===== config.mk =====
export PLATFORM = ihp-sg13g2
export DESIGN_NAME = serial_add_ctrl
export DESIGN_NICKNAME = d
export VERILOG_FILES = /design/src/rtl/alu_pkg.sv /design/src/rtl/fulladder.sv /design/src/rtl/serial_add_ctrl.sv
export SDC_FILE = /design/constraint.sdc
export NUM_CORES = 1
export LEC_CHECK = 0
export ABC_AREA = 1
export BUFFER_PORTS_ARGS = -buffer_cell sg13g2_buf_2
export CORE_UTILIZATION = 48
export DETAILED_ROUTE_END_ITERATION = 16
export GPL_ROUTABILITY_DRIVEN = 0
export PLACE_DENSITY = 0.72
export SKIP_LAST_GASP = 1
export SYNTH_ARGS = -nofsm -noshare
export SYNTH_HDL_FRONTEND = slang
export SYNTH_SLANG_ARGS = --single-unit

===== constraint.sdc =====
create_clock -name clk -period 2.5 [get_ports clk]
set_clock_uncertainty 0.1 [all_clocks]
set_input_delay 0.125 -clock clk [delete_from_list [all_inputs] [get_ports clk]]
set_output_delay 0.125 -clock clk [all_outputs]
set_load 0.01 [all_outputs]

===== src/rtl/alu_pkg.sv =====
`default_nettype none
// ============================================================================
//  Module      : alu_pkg
//  Description : Shared constants for the ALU arithmetic paths. Holds the
//                serial controller state encoding, the operation encoding and
//                the default operand width.
//  Revision    : 1.0 - initial release
// ============================================================================
package alu_pkg;

    // Default operand/result width of the serial arithmetic path.
    localparam int c_default_width = 8;

    // Serial controller state encoding.
    localparam logic [1:0] c_st_idle = 2'd0;
    localparam logic [1:0] c_st_run  = 2'd1;
    localparam logic [1:0] c_st_done = 2'd2;

    // Operation encoding carried on op_sub.
    localparam logic c_op_add = 1'b0;
    localparam logic c_op_sub = 1'b1;

endpackage : alu_pkg
`default_nettype wire


===== src/rtl/fulladder.sv =====
`default_nettype none
// ============================================================================
//  Module      : fulladder
//  Description : Single-bit combinational full adder cell.
//  Revision    : 1.0 - initial release
// ============================================================================
module fulladder (
    input  logic in_a,
    input  logic in_b,
    input  logic in_c,
    output logic sum_out,
    output logic c_out
);

    // Sum and carry of the three input bits.
    always_comb begin
        sum_out = in_a ^ in_b ^ in_c;
        c_out   = (in_a & in_b) | (in_c & (in_a ^ in_b));
    end

endmodule : fulladder
`default_nettype wire


===== src/rtl/serial_add_ctrl.sv =====
`default_nettype none
// ============================================================================
//  Module      : serial_add_ctrl
//  Description : Bit-serial add/subtract controller. Streams the operands LSB
//                first through one fulladder cell over WIDTH cycles, using a
//                carry flop and operand shift registers, and reports the
//                result with carry-out and signed overflow through a
//                start/busy/done handshake.
//                Build option SERIAL_SUB_EN: when defined, op_sub selects
//                subtraction (B inverted, carry-in 1); when undefined every
//                operation is an add and op_sub is ignored.
//  Revision    : 1.0 - initial release
// ============================================================================
module serial_add_ctrl
    import alu_pkg::*;
#(
    parameter int WIDTH = c_default_width
) (
    input  logic             clk,
    input  logic             rst,
    input  logic             start,
    input  logic             op_sub,
    input  logic [WIDTH-1:0] in_a,
    input  logic [WIDTH-1:0] in_b,
    output logic             busy,
    output logic             done,
    output logic [WIDTH-1:0] sum_out,
    output logic             c_out,
    output logic             ovf_out
);

    localparam int               c_cnt_w   = $clog2(WIDTH);
    localparam logic [c_cnt_w-1:0] c_cnt_last = c_cnt_w'(WIDTH - 1);
    localparam logic [c_cnt_w-1:0] c_cnt_one  = c_cnt_w'(1);

    logic [1:0]         r_state;
    logic [1:0]         w_state_nxt;
    logic [WIDTH-1:0]   r_a;
    logic [WIDTH-1:0]   r_b;
    logic [WIDTH-1:0]   r_res;
    logic               r_carry;
    logic [c_cnt_w-1:0] r_cnt;
    logic [WIDTH-1:0]   r_sum_out;
    logic               r_c_out;
    logic               r_ovf_out;

    logic [WIDTH-1:0]   w_b_load;
    logic               w_cin;
    logic               w_fa_sum;
    logic               w_fa_cout;
    logic               w_last_bit;

`ifdef SERIAL_SUB_EN
    logic w_sub;

    // Subtraction is A + ~B + 1: invert B on load and seed the carry with 1.
    assign w_sub    = (op_sub == c_op_sub);
    assign w_b_load = w_sub ? ~in_b : in_b;
    assign w_cin    = w_sub;
`else
    logic w_unused_op_sub;

    // Add-only build: B loads unmodified and the carry always starts at 0.
    assign w_b_load        = in_b;
    assign w_cin           = c_op_add;
    assign w_unused_op_sub = op_sub ^ c_op_sub;
`endif

    assign w_last_bit = (r_cnt == c_cnt_last);

    // The single arithmetic cell sees the current LSBs and the carry flop.
    fulladder u_fulladder (
        .in_a    (r_a[0]),
        .in_b    (r_b[0]),
        .in_c    (r_carry),
        .sum_out (w_fa_sum),
        .c_out   (w_fa_cout)
    );

    // State register.
    always_ff @(posedge clk) begin
        if (rst) begin
            r_state <= c_st_idle;
        end else begin
            r_state <= w_state_nxt;
        end
    end

    // Next-state logic: accept in IDLE, run WIDTH bit-cycles, one DONE cycle.
    always_comb begin
        w_state_nxt = r_state;
        case (r_state)
            c_st_idle: if (start)      w_state_nxt = c_st_run;
            c_st_run:  if (w_last_bit) w_state_nxt = c_st_done;
            c_st_done:                 w_state_nxt = c_st_idle;
            default:                   w_state_nxt = c_st_idle;
        endcase
    end

    // Handshake outputs decoded from the state register.
    always_comb begin
        busy = (r_state != c_st_idle);
        done = (r_state == c_st_done);
    end

    // Operand/result shifting, carry tracking and result capture.
    always_ff @(posedge clk) begin
        if (rst) begin
            r_a       <= '0;
            r_b       <= '0;
            r_res     <= '0;
            r_carry   <= 1'b0;
            r_cnt     <= '0;
            r_sum_out <= '0;
            r_c_out   <= 1'b0;
            r_ovf_out <= 1'b0;
        end else begin
            case (r_state)
                c_st_idle: begin
                    if (start) begin
                        r_a     <= in_a;
                        r_b     <= w_b_load;
                        r_carry <= w_cin;
                        r_cnt   <= '0;
                        r_res   <= '0;
                    end
                end
                c_st_run: begin
                    r_res   <= {w_fa_sum, r_res[WIDTH-1:1]};
                    r_carry <= w_fa_cout;
                    r_a     <= r_a >> 1;
                    r_b     <= r_b >> 1;
                    r_cnt   <= r_cnt + c_cnt_one;
                    // On the MSB cycle the carry flop still holds the carry
                    // into the MSB, so overflow is that XOR the carry out.
                    if (w_last_bit) begin
                        r_sum_out <= {w_fa_sum, r_res[WIDTH-1:1]};
                        r_c_out   <= w_fa_cout;
                        r_ovf_out <= r_carry ^ w_fa_cout;
                    end
                end
                default: begin
                end
            endcase
        end
    end

    assign sum_out = r_sum_out;
    assign c_out   = r_c_out;
    assign ovf_out = r_ovf_out;

endmodule : serial_add_ctrl
`default_nettype wire


# Word-level counts from Yosys, hierarchy flattened
# Index checks and enable logic that the tools add are counted.
# totals
register_bits	40
out_inout_bits	12
word_cells	40
# classes
reduce_logical	6
n_bitwise	6
n_mux	13
eq_ne	5
n_addsub	1
# op_table
op	n
$pmux W8 S2	3
$mux W8	3
$pmux W3 S2	1
$reduce_and A2 Y1	3
$mux W2	2
$ne A2 B2 Y1 const B	2
$pmux W2 S2	1
$reduce_bool A2 Y1	2
$add A3 B1 Y3 const B	1
$eq A3 B3 Y1 const B	1
$mux W3	1
$xor A1 B1 Y1	3
$and A1 B1 Y1	2
$eq A2 B1 Y1 const B	1
$eq A2 B2 Y1 const B	1
$logic_not A2 Y1	1
$pmux W1 S2	1
$mux W1	1
$or A1 B1 Y1	1

# Depth between registers and ports, before layout
# Gate-level depths: netlist of the first run.
# depth
word_depth	4
depth_mapped	7
mapped_depth_nobuf	7

# By module
# From an unflattened synthesis of the first run, not the netlist that was laid out.
# hier_totals
cells_unflattened	255
area_unflattened_um2	3608.8
# modules_own_cells
mod	n_inst	area_each_um2	seq_area_each_um2	cells_per_inst
serial_add_ctrl	1	3519.9	1910.6	244
fulladder	1	88.9	0.0	11

# Worst setup path before layout of the first run
# Ideal clock, no wire load.
# synth_path
kind	register to register
start	reg r_cnt[0]
end	reg r_c_out (netlist: c_out)
n_path_buf	1
path_slack_ns	1.608
t_arrival_ns	0.664
path_stages_with_launch	8
period_less_slack_ns	0.892
cell_sequence	dfrbpq_1 -> nand2_1 -> inv_1 -> nand3_1 -> nor2_2 -> buf_8 -> nand2_1 -> o21ai_1
# synth_via
elab_chain_cells	2
# synth_rtl
element	line_no	text
start, declared	serial_add_ctrl.sv:42	logic [c_cnt_w-1:0] r_cnt;
start signal, assigned	serial_add_ctrl.sv:133	r_cnt <= r_cnt + c_cnt_one;
$eq A3 B3 Y1	serial_add_ctrl.sv:69	assign w_last_bit = (r_cnt == c_cnt_last);
$reduce_and A2 Y1 (no line)	n/a	
end signal, assigned	serial_add_ctrl.sv:138	r_c_out <= w_fa_cout;
end, declared	serial_add_ctrl.sv:44	logic r_c_out;
# No other way between the ends.
# A chain may end at the register's enable or synchronous reset.

# Worst setup path after layout of the first run
# layout_path
start	reg r_state[0]
end	reg r_a[7]
# layout_via
elab_chain_cells	3
elab_cells_between_ends	6
classes_between	2 x eq/ne; 1 x mux; 3 x reduce/logical
# layout_rtl
element	line_no	text
start, declared	serial_add_ctrl.sv:36	logic [1:0] r_state;
start signal, assigned	serial_add_ctrl.sv:83	r_state <= c_st_idle;
start signal, assigned	serial_add_ctrl.sv:85	r_state <= w_state_nxt;
$eq A2 B1 Y1 or $logic_not A2 Y1 (tied branches)	serial_add_ctrl.sv:118	case (r_state)
$reduce_bool A2 Y1 (no line) or $ne A2 B2 Y1 (tied branches)	n/a	
$reduce_and A2 Y1 (no line)	n/a	
end signal, assigned	serial_add_ctrl.sv:121	r_a <= in_a;
end signal, assigned	serial_add_ctrl.sv:131	r_a <= r_a >> 1;
end, declared	serial_add_ctrl.sv:38	logic [WIDTH-1:0] r_a;
# Parallel ways exist; a longest one is shown, timed or not.

==> parameters.txt, run 1 <==
Parameter                              Value

Timing
  Unrepaired setup endpoints after global routing    no
  Post-route setup TNS    0 ns
  Minimum clock period    1.58 ns
  Remaining max-slew budget at the tightest pin    0.924
  Worst slew pin tran    around 0.19 ns
  Portion of the clock cycle consumed by the worst path in the final layout    0.633
  Hold Vio Cnt, Final    0
  Max Clock Freq    632 MHz
  Pins over their fanout limit    0
  Finish-stage setup viols    0
  Number of max-slew violations in the final report    0

Final layout
  Filler Cell Count    373
  Fraction of final layout cells sized beyond drive strength 1    0.155
  Combined area of the multi-input logic cells    between 1000 and 1500 um2
  End-of-flow core utilization    0.611
  Register cell area after layout    1910 um2
  Post-route non-filler standard cell count    283
  Count of inserted antenna diode cells    0
  Relative area change from synthesis to final layout    21.0%
  Final layout net count    304

Clock tree
  Cts-stage hold buffer count    2
  Number of setup buffers added after CTS    0
  Clock tree from TritonCTS    done
  PostCTS Resize Cnt    0
  Register clock-pin slew on the reported worst setup and hold paths    0.04 ns
  Clock Tree Root    buf_4
  H-tree depth reported by CTS    3
  Clock sink total    39
  Inserted Clock Buffers    9
  Clock Tree Buf Depth    2
  Insertion delay to the later sink of the worst-skew pair    0.23 ns

Die
  Number of tap cells added at floorplan    0
  Top-Level Pins    32
  Placeable core region    ~6500 um2
  DIE HEIGHT    118 um
  Std-Cell Rows    21
  Area enclosed by the die boundary    between 10000 and 15000 um2
  Chip width    around 120 um
  Effective utilization at floorplan    0.505

Pwr
  Worst voltage drop across the vdd grid    about 0.0026 V
  Lkg Pwr    approximately 170 nW
  Cell Pwr Density    310 nW/um2
  Seq pwr share    0.714
  Switching share of power    0.159
  Internal Power    between 0.001 and 0.0015 W
  Switching power    about 0.00020 W
  Comb power frac    0.067
  Proportion of power drawn by the clock network    0.219

Routing
  Routed wire length on Metal3    approximately 2200 um
  Number of remaining DRC errors    0
  Average wire per standard cell    17.4 um
  Total detailed-routing wirelength    approximately 4900 um
  Vias per inst    5.00
  Via count    1414
  Number of DRC markers after the initial detailed-route iteration    25
  Metal4 wire length    approximately 21 um
  Number of nets still failing antenna checks after routing    0
  Length of routed wiring on Metal2    2750 um
  Top routing layer in use    Metal4
  First-pass iteration count of the detailed router    4

Global routing
  Vias in the first global route    1508
  Number of antenna violations at the first check in global routing    0
  Wire length of the first global-routing pass    between 8000 and 9000 um
  GRT Overall Usage    0.0547
  Largest net degree at the start of global routing    9
  Global-route congestion overflow total    0

Placement
  Placed instance count    271
  Port Buffer Count    30
  Hpwl dp    3850 um

Worst setup path
  Crit end category    flop
  Critical path start-end classification    flop to flop
  Worst reg2reg startpoint    r_state[0]
  Number of cells on the worst reg-to-reg path    10
  Worst EP required    about 2.5 ns
  Critical path startpoint category    flop
  CP max FO    7
  Setup slack of the worst register-to-register path    0.92 ns
  Reg2Reg Capture Point    r_a[7]
  Crit. Startpoint    r_state[0]
  Worst Path Arrival    roughly 1.6 ns

Outcome
  Status    finished clean

Run
  Max cap viols    0

Worst hold path
  Hold-critical path depth    3
  Tightest Hold Check Type    input pin to flop
  Hold-critical path endpoint    r_b[7]
  Beginning of the worst hold path    in_b[7]

Logic synthesis
  Seq cells post-synth    39
  Avg Cell Area, Syn    roughly 17 um2
  Sequential cell area fraction in the yosys report    0.581
  Cells after synthesis    198
  Warnings, synthesis    1
  Post-Synthesis Cell Area    3290 um2
  Cell variety after synth    21
==> cell usage after synthesis <==
cell	n	area (um2)
nand3_1	3	27.2
tiehi	1	7.26
inv_1	19	103
a22oi_1	9	97.6
xnor2_1	1	14.5
nand2_1	21	152
nor2_2	2	21.8
nor3_1	1	9.07
inv_2	2	14.5
and3_1	1	12.7
buf_2	4	36.3
a21oi_1	29	263
buf_1	2	14.5
nor2b_1	9	81.6
buf_4	3	43.5
dfrbpq_1	39	1910
nand2b_1	5	45.4
nor2_1	13	94.3
nand2_2	1	10.9
buf_8	2	47.2
o21ai_1	31	281
==> logic make-up (layout without fill, tap and decap cells) <==
group / count (synthesis) / after routing / synth area share
buffers and inverters: 32 / 79 / 0.0789
XOR/XNOR: 1 / 1 / 0.00441
flip-flops: 39 / 39 / 0.581
other: 1 / 39 / 0.00221
AND/OR/NAND/NOR: 56 / 56 / 0.138
AO/OA/AOI/OAI: 69 / 69 / 0.195
==> sequential cells by signal, indices dropped and copies added (netlist names) <==
name / cells
r_res: 7
r_cnt: 3
r_state: 2
r_carry: 1
r_a: 8
ovf_out: 1
sum_out: 8
r_b: 8
c_out: 1
==> how the worst max path moves through the flow <==
| stage | slack (ns) | cells after the start | to |
|---|---|---|---|
| CTS | 0.92 | 10 | r_a[7] |
| finish | 0.92 | 10 | r_a[7] |
| global placement | 1.12 | 10 | r_carry |
| global route | 0.78 | 10 | r_a[7] |
| floorplan | 1.61 | 7 | c_out |
| detailed placement | 1.13 | 10 | r_res[3] |
==> critical path, cell delays in order (launching register included) <==
cell	delay [ns]
dfrbpq_1	0.22
inv_2	0.04
nor2_2	0.11
inv_1	0.08
nand2_2	0.06
buf_1	0.13
buf_1	0.18
inv_2	0.06
a22oi_1	0.07
nor2_1	0.04
dlygate4sd3_1	0.37
==> cell type report <==
type / count / area share
timing repair buffer: 48 / 0.106
tie: 39 / 0.0711
clock buffer: 9 / 0.0328
sequential: 39 / 0.480
inverter: 21 / 0.0296
multi-input combinational: 126 / 0.279
clock inverter: 1 / 0.00137
==> cells in the final DEF, fill, tap and decap left out, drive strengths merged <==
master       instances
inv                 22
nor3                 1
o21ai               31
nor2                15
tiehi               39
nor2b                9
dlygate4sd3          2
and3                 1
a22oi                9
nand2               22
dfrbpq              39
nand3                3
xnor2                1
buf                 55
a21oi               29
nand2b               5
==> power by group through the flow <==
| stage | logic, W | clock network, W | registers, W |
|---|---|---|---|
| after floorplan | 0.0000606 | 0 | 0.000889 |
| after global placement | 0.0000776 | 0 | 0.000891 |
| after detailed placement | 0.0000790 | 0 | 0.000891 |
| after CTS | 0.0000812 | 0.000278 | 0.000881 |
| after global routing | 0.0000947 | 0.000305 | 0.000882 |
| final | 0.0000822 | 0.000271 | 0.000881 |
==> routing by layer <==
layer / up-vias / track usage
Metal5: - / 0
Metal4: 0 / 0
Metal3: 4 / 0.0856
Metal2: 589 / 0.140
Metal1: 821 / -
==> metrics by stage <==
stage / hold slack, ns / setup WS, ns / total power, W / instance area (um2)
2_1_floorplan: 0.142 / 1.61 / 0.000949 / 3570
3_3_place_gp: 0.174 / 1.12 / 0.000969 / 3810
3_5_place_dp: 0.189 / 1.13 / 0.000970 / 3810
4_1_cts: 0.00665 / 0.918 / 0.00124 / 3980
5_1_grt: 0.00397 / 0.783 / 0.00128 / 3980
6_report: 0.00798 / 0.917 / 0.00123 / 3980
No activity file was read; power rests on OpenSTA's default activity.
==> run 2, diff against run 1 <==
Settings changed: PLACE_DENSITY 0.72 to 0.75.
Clock period 2.5 ns to 1.4 ns, I/O delays scaled along.
==> run 2 against run 1 <==
Compared with the run above: via count is 6.8% higher; critical endpoint unchanged; final cell count rose by 6.4%; worst setup slack got worse by 0.81 ns; hold slack better by 0.081 ns; final area is 6.8% higher; critical path type unchanged; first-iteration DRC count rose to 3.1 times the previous value; clock power rose by 75%; power increased by 80%; largest power group unchanged; utilization up 4.1 points; critical path depth fell by 4; flip-flop and latch count is the same.
==> parameters.txt, run 2 (synthesis gave the netlist of run 1 again) <==
Parameter                              Value

Outcome
  Status    finished clean

Routing
  Total detailed-routing wirelength    just over 5000 um
  Top routing layer in use    Metal4
  Metal4 wire length    134 um
  Number of remaining DRC errors    0
  Length of routed wiring on Metal2    2720 um
  Number of DRC markers after the initial detailed-route iteration    78
  Average wire per standard cell    approximately 17 um
  Routed wire length on Metal3    2290 um
  First-pass iteration count of the detailed router    4
  Via count    1510
  Number of nets still failing antenna checks after routing    0
  Vias per inst    between 5 and 6

Clock tree
  Insertion delay to the later sink of the worst-skew pair    0.22 ns
  Clock tree from TritonCTS    done
  Clock sink total    39
  Clock Tree Buf Depth    2
  H-tree depth reported by CTS    3
  Inserted Clock Buffers    9
  Register clock-pin slew on the reported worst setup and hold paths    0.04 ns
  Clock Tree Root    buf_4

Worst setup path
  Critical path startpoint category    flop
  CP max FO    4
  Max stage delay on crit path    0.37 ns
  Most frequent cell on the critical path    nor2_1
  Setup slack of the worst register-to-register path    ~0.11 ns
  Crit path max-delay cell type    dlygate4sd3_1
  Worst Path Arrival    1.30 ns
  Ordered cell list for the critical path    inv_1, nand2_1, nor2_1, a22oi_1, nor2_1, dlygate4sd3_1
  Critical path start-end classification    flop to flop
  Worst EP required    1.41 ns
  Crit end category    flop

Global routing
  Global-route congestion overflow total    0
  Largest net degree at the start of global routing    9
  GRT Overall Usage    0.0539
  Number of antenna violations at the first check in global routing    0
  Vias in the first global route    about 1500
  Wire length of the first global-routing pass    8110 um

Timing
  Number of max-slew violations in the final report    0
  Max Clock Freq    about 770 MHz
  Minimum clock period    approximately 1.3 ns
  Remaining max-slew budget at the tightest pin    0.920
  Worst slack on hold paths    0.0893 ns
  Pins over their fanout limit    0
  Hold Vio Cnt, Final    0
  Post-route setup TNS    0 ns
  Portion of the clock cycle consumed by the worst path in the final layout    0.924
  Unrepaired setup endpoints after global routing    no
  Worst slew pin tran    0.201 ns
  Finish-stage setup viols    0
  Final setup margin    between 0.1 and 0.15 ns

Die
  Top-Level Pins    32
  Number of tap cells added at floorplan    0
  DIE HEIGHT    118 um
  Chip width    118 um
  Area enclosed by the die boundary    13900 um2
  Effective utilization at floorplan    0.505
  Std-Cell Rows    21
  Placeable core region    6520 um2

Final layout
  Final layout net count    322
  End-of-flow core utilization    0.652
  Relative area change from synthesis to final layout    29.2%
  Commonest non-fill, non-tap cells in the layout    dfrbpq_1 (39), tiehi (39), buf_2 (32)
  Fraction of final layout cells sized beyond drive strength 1    0.153
  Count of inserted antenna diode cells    0

Pwr
  Cell Pwr Density    524 nW/um2
  Switching share of power    0.156
  Worst voltage drop across the vdd grid    0.00475 V
  Seq pwr share    0.707
  Switching power    0.000348 W
  Comb power frac    0.079
  Lkg Pwr    about 160 nW
  Proportion of power drawn by the clock network    0.213
  Internal Power    0.00188 W

Run
  Max cap viols    0

Placement
  Dpl ws    roughly 0.16 ns
  Hpwl dp    3830 um
  Port Buffer Count    30

Worst hold path
  Tightest Hold Check Type    input pin to flop
==> run 2: cell types whose count changed in the layout (fill, tap and decap cells not counted), sizes merged <==
cell	previous run	this run
buf	55	58
dlygate4sd3	2	17
==> run 2: stage by stage <==
step	total power, W	cells	cell area [um2]
6_report	0.00223	301	4250
5_1_grt	0.00232	301	4250
4_1_cts	0.00224	296	4200
3_5_place_dp	0.00173	271	3820
3_3_place_gp	0.00173	271	3820
2_1_floorplan	0.00169	236	3570
==> run 2: worst max-delay path, delay by kind of cell, from the launching register on <==
family                 cells  cell delay (ns)
AO/OA/AOI/OAI              1             0.11
AND/OR/NAND/NOR            3             0.36
flip-flops                 1             0.18
buffers and inverters      2             0.42
==> run 2: worst paths after layout <==
path | start | endpoint | depth (start not counted)
min reg2reg | r_res[1] | sum_out[0] | 2
max | r_state[1] | r_a[7] | 6
max reg2reg | r_state[1] | r_a[7] | 6
min | start | r_a[0] | 4
==> run 2: layout make-up <==
| cell class | count | area, um2 |
|---|---|---|
| Timing Repair Buffer | 66 | 691 |
| Clock buffer | 9 | 131 |
| Multi-Input combinational cell | 126 | 1110 |
| Sequential cell | 39 | 1910 |
| Tie cell | 39 | 283 |
| Inverter | 21 | 118 |
| Clock inverter | 1 | 5.44 |
| Fill cell | 341 | 2260 |
==> run 2: power groups by stage <==
stage / Sequential [W] / Combinational, W / Clock (W)
final: 0.00157 / 0.000177 / 0.000475
after global routing: 0.00158 / 0.000200 / 0.000540
after CTS: 0.00157 / 0.000168 / 0.000494
after detailed placement: 0.00159 / 0.000143 / 0
after global placement: 0.00159 / 0.000139 / 0
after floorplan: 0.00159 / 0.000108 / 0
==> run 2: what timing repair did <==
action | 4_1_cts | 5_1_grt
endpoints found under the hold margin | 16 | 2
hold buffers | 15 | 2
setup buffers | 0 | 3
gates resized for setup | 0 | 0
setup endpoints to repair | 0 | 2
==> run 2: metal layers <==
layer,vias up,track usage
Metal5,-,0
Metal4,0,0
Metal3,18,0.0861
Metal2,636,0.136
Metal1,856,-
==> run 3, diff against run 2 <==
Settings changed: PLACE_DENSITY 0.75 to 0.76.
==> run 3 against run 2 <==
Compared with the run above: non-clock buffer count is 3 lower; count of clock-buffer cells in the layout is the same; utilization decreased by 0.67 points; final cell count fell by 1.0%; first-iteration DRC count down 12%; via count shrank 0.66%; register-to-register slack barely moved; critical endpoint unchanged; largest power group unchanged; clock power is essentially flat.
==> parameters.txt, run 3 (synthesis gave the netlist of run 1 again) <==
Parameter                              Value

Outcome
  Status    finished clean

Worst setup path
  Setup slack of the worst register-to-register path    0.11 ns
  Cell family contributing the most delay on the critical path    buffers and inverters
  Buffer and inverter count on the worst path    2
  Worst EP required    1.41 ns
  Critical path start-end classification    flop to flop
  Crit end category    flop
  Worst Path Arrival    between 1 and 1.5 ns
  CP max FO    4
  Number of cells on the worst reg-to-reg path    6
  Max stage delay on crit path    0.37 ns
  Reg2Reg Capture Point    r_a[7]
  Worst reg2reg startpoint    r_state[1]
  Critical path startpoint category    flop
  Crit path max-delay cell type    dlygate4sd3_1
  Ordered cell list for the critical path    inv_1, nand2_1, nor2_1, a22oi_1, nor2_1, dlygate4sd3_1
  Most frequent cell on the critical path    nor2_1

Routing
  Average wire per standard cell    17.7 um
  Via count    1500
  First-pass iteration count of the detailed router    4
  Routed wire length on Metal3    between 2000 and 2500 um
  Total detailed-routing wirelength    5280 um
  Number of nets still failing antenna checks after routing    0
  Number of DRC markers after the initial detailed-route iteration    69
  Number of remaining DRC errors    0
  Metal4 wire length    84 um
  Length of routed wiring on Metal2    2910 um
  Vias per inst    5.03

Timing
  Hold Vio Cnt, Final    0
  Post-route setup TNS    0 ns
  Pins over their fanout limit    0
  Portion of the clock cycle consumed by the worst path in the final layout    0.923
  Remaining max-slew budget at the tightest pin    0.918
  Max Clock Freq    774 MHz
  Final setup margin    0.108 ns
  Number of max-slew violations in the final report    0
  Finish-stage setup viols    0
  Worst slew pin tran    0.205 ns
  Minimum clock period    1.29 ns
  Unrepaired setup endpoints after global routing    no

Pwr
  Switching share of power    0.156
  Internal Power    0.00187 W
  Proportion of power drawn by the clock network    0.213
  Overall power    between 0.002 and 0.0025 W
  Cell Pwr Density    528 nW/um2
  Lkg Pwr    162 nW
  Comb power frac    0.077
  Worst voltage drop across the vdd grid    0.00502 V
  Switching power    around 0.00035 W
  Seq pwr share    0.709

Clock tree
  H-tree depth reported by CTS    3
  Register clock-pin slew on the reported worst setup and hold paths    0.04 ns
  Clock Tree Root    buf_4
  Inserted Clock Buffers    9
  Insertion delay to the later sink of the worst-skew pair    around 0.22 ns
  Clock tree from TritonCTS    done
  Clock Tree Buf Depth    2
  Clock sink total    39

Die
  DIE HEIGHT    118 um
  Number of tap cells added at floorplan    0
  Chip width    118 um
  Top-Level Pins    32
  Area enclosed by the die boundary    13900 um2
  Std-Cell Rows    21
  Effective utilization at floorplan    0.505
  Placeable core region    6520 um2

Global routing
  Global-route congestion overflow total    0
  Wire length of the first global-routing pass    approximately 8800 um
  GRT Overall Usage    0.0573
  Vias in the first global route    around 1500
  Number of antenna violations at the first check in global routing    0
  Largest net degree at the start of global routing    9

Final layout
  Count of inserted antenna diode cells    0
  Final layout net count    between 300 and 400
  Fraction of final layout cells sized beyond drive strength 1    0.148
  Relative area change from synthesis to final layout    27.9%
  Commonest non-fill, non-tap cells in the layout    dfrbpq_1 (39), tiehi (39), o21ai_1 (31)
  Post-route cell area    about 4200 um2

Worst hold path
  Beginning of the worst hold path    in_b[1]
  Tightest Hold Check Type    input pin to flop
  Hold-critical path endpoint    r_b[1]
  Hold-critical path depth    4

Placement
  Port Buffer Count    30
  Placed cell area    about 3800 um2
  Hpwl dp    3960 um
  Dpl ws    around 0.18 ns

Run
  Max cap viols    0
[run 3: changes by cell type in the layout (fill, tap and decap cells not counted)]
cell / previous run / this run
buf_2: 32 / 30
dlygate4sd3_1: 17 / 15
buf_1: 17 / 18
[run 3: worst max path at each step]
stage,from,end,cells after the start,slack [ns]
2_1_floorplan,r_cnt[0],c_out,7,0.51
3_3_place_gp,r_state[0],r_a[3],8,0.21
3_5_place_dp,r_state[0],r_b[5],8,0.18
4_1_cts,r_state[0],r_a[7],8,0.05
5_1_grt,r_state[1],r_a[7],6,0.003
6_report,r_state[1],r_a[7],6,0.11
[run 3: tightest hold or removal path: stages]
cell and delay (ns):
buf_2 0.06, nor2b_1 0.06, a21oi_1 0.05, a21oi_1 0.06
[run 3: cell type report]
class,instances,area (um2)
Fill cell,350,2310
Sequential cell,39,1910
Multi-Input combinational cell,126,1110
Timing Repair Buffer,63,648
Tie cell,39,283
Clock buffer,9,131
Inverter,21,118
Clock inverter,1,5.44
[run 3: what timing repair did]
action / in CTS / in global routing
setup buffers: 0 / 2
hold endpoints to repair: 16 / 0
gates resized for setup: 0 / 0
setup endpoints to repair: 0 / 2
hold buffers: 15 / 0
[run 3: metrics by stage]
stage / std cells / util / hold WS [ns]
3_5_place_dp: 271 / 0.585 / 0.158
3_3_place_gp: 271 / 0.585 / 0.162
5_1_grt: 298 / 0.646 / 0.0103
4_1_cts: 296 / 0.644 / 0.00146
6_report: 298 / 0.646 / 0.0165
2_1_floorplan: 236 / - / 0.0872
[run 3: power by group through the flow]
stage | Combinational (W) | Clock [W] | Sequential (W)
after detailed placement | 0.000141 | 0 | 0.00159
final | 0.000171 | 0.000474 | 0.00158
after global routing | 0.000195 | 0.000531 | 0.00158
after CTS | 0.000167 | 0.000492 | 0.00158
after global placement | 0.000138 | 0 | 0.00159
after floorplan | 0.000108 | 0 | 0.00159
[run 3: metal layers]
| layer | global-route usage | share of wire |
|---|---|---|
| Metal5 | 0 | 0 |
| Metal3 | 0.0841 | 0.43 |
| Metal2 | 0.154 | 0.55 |
| Metal4 | 0 | 0.016 |
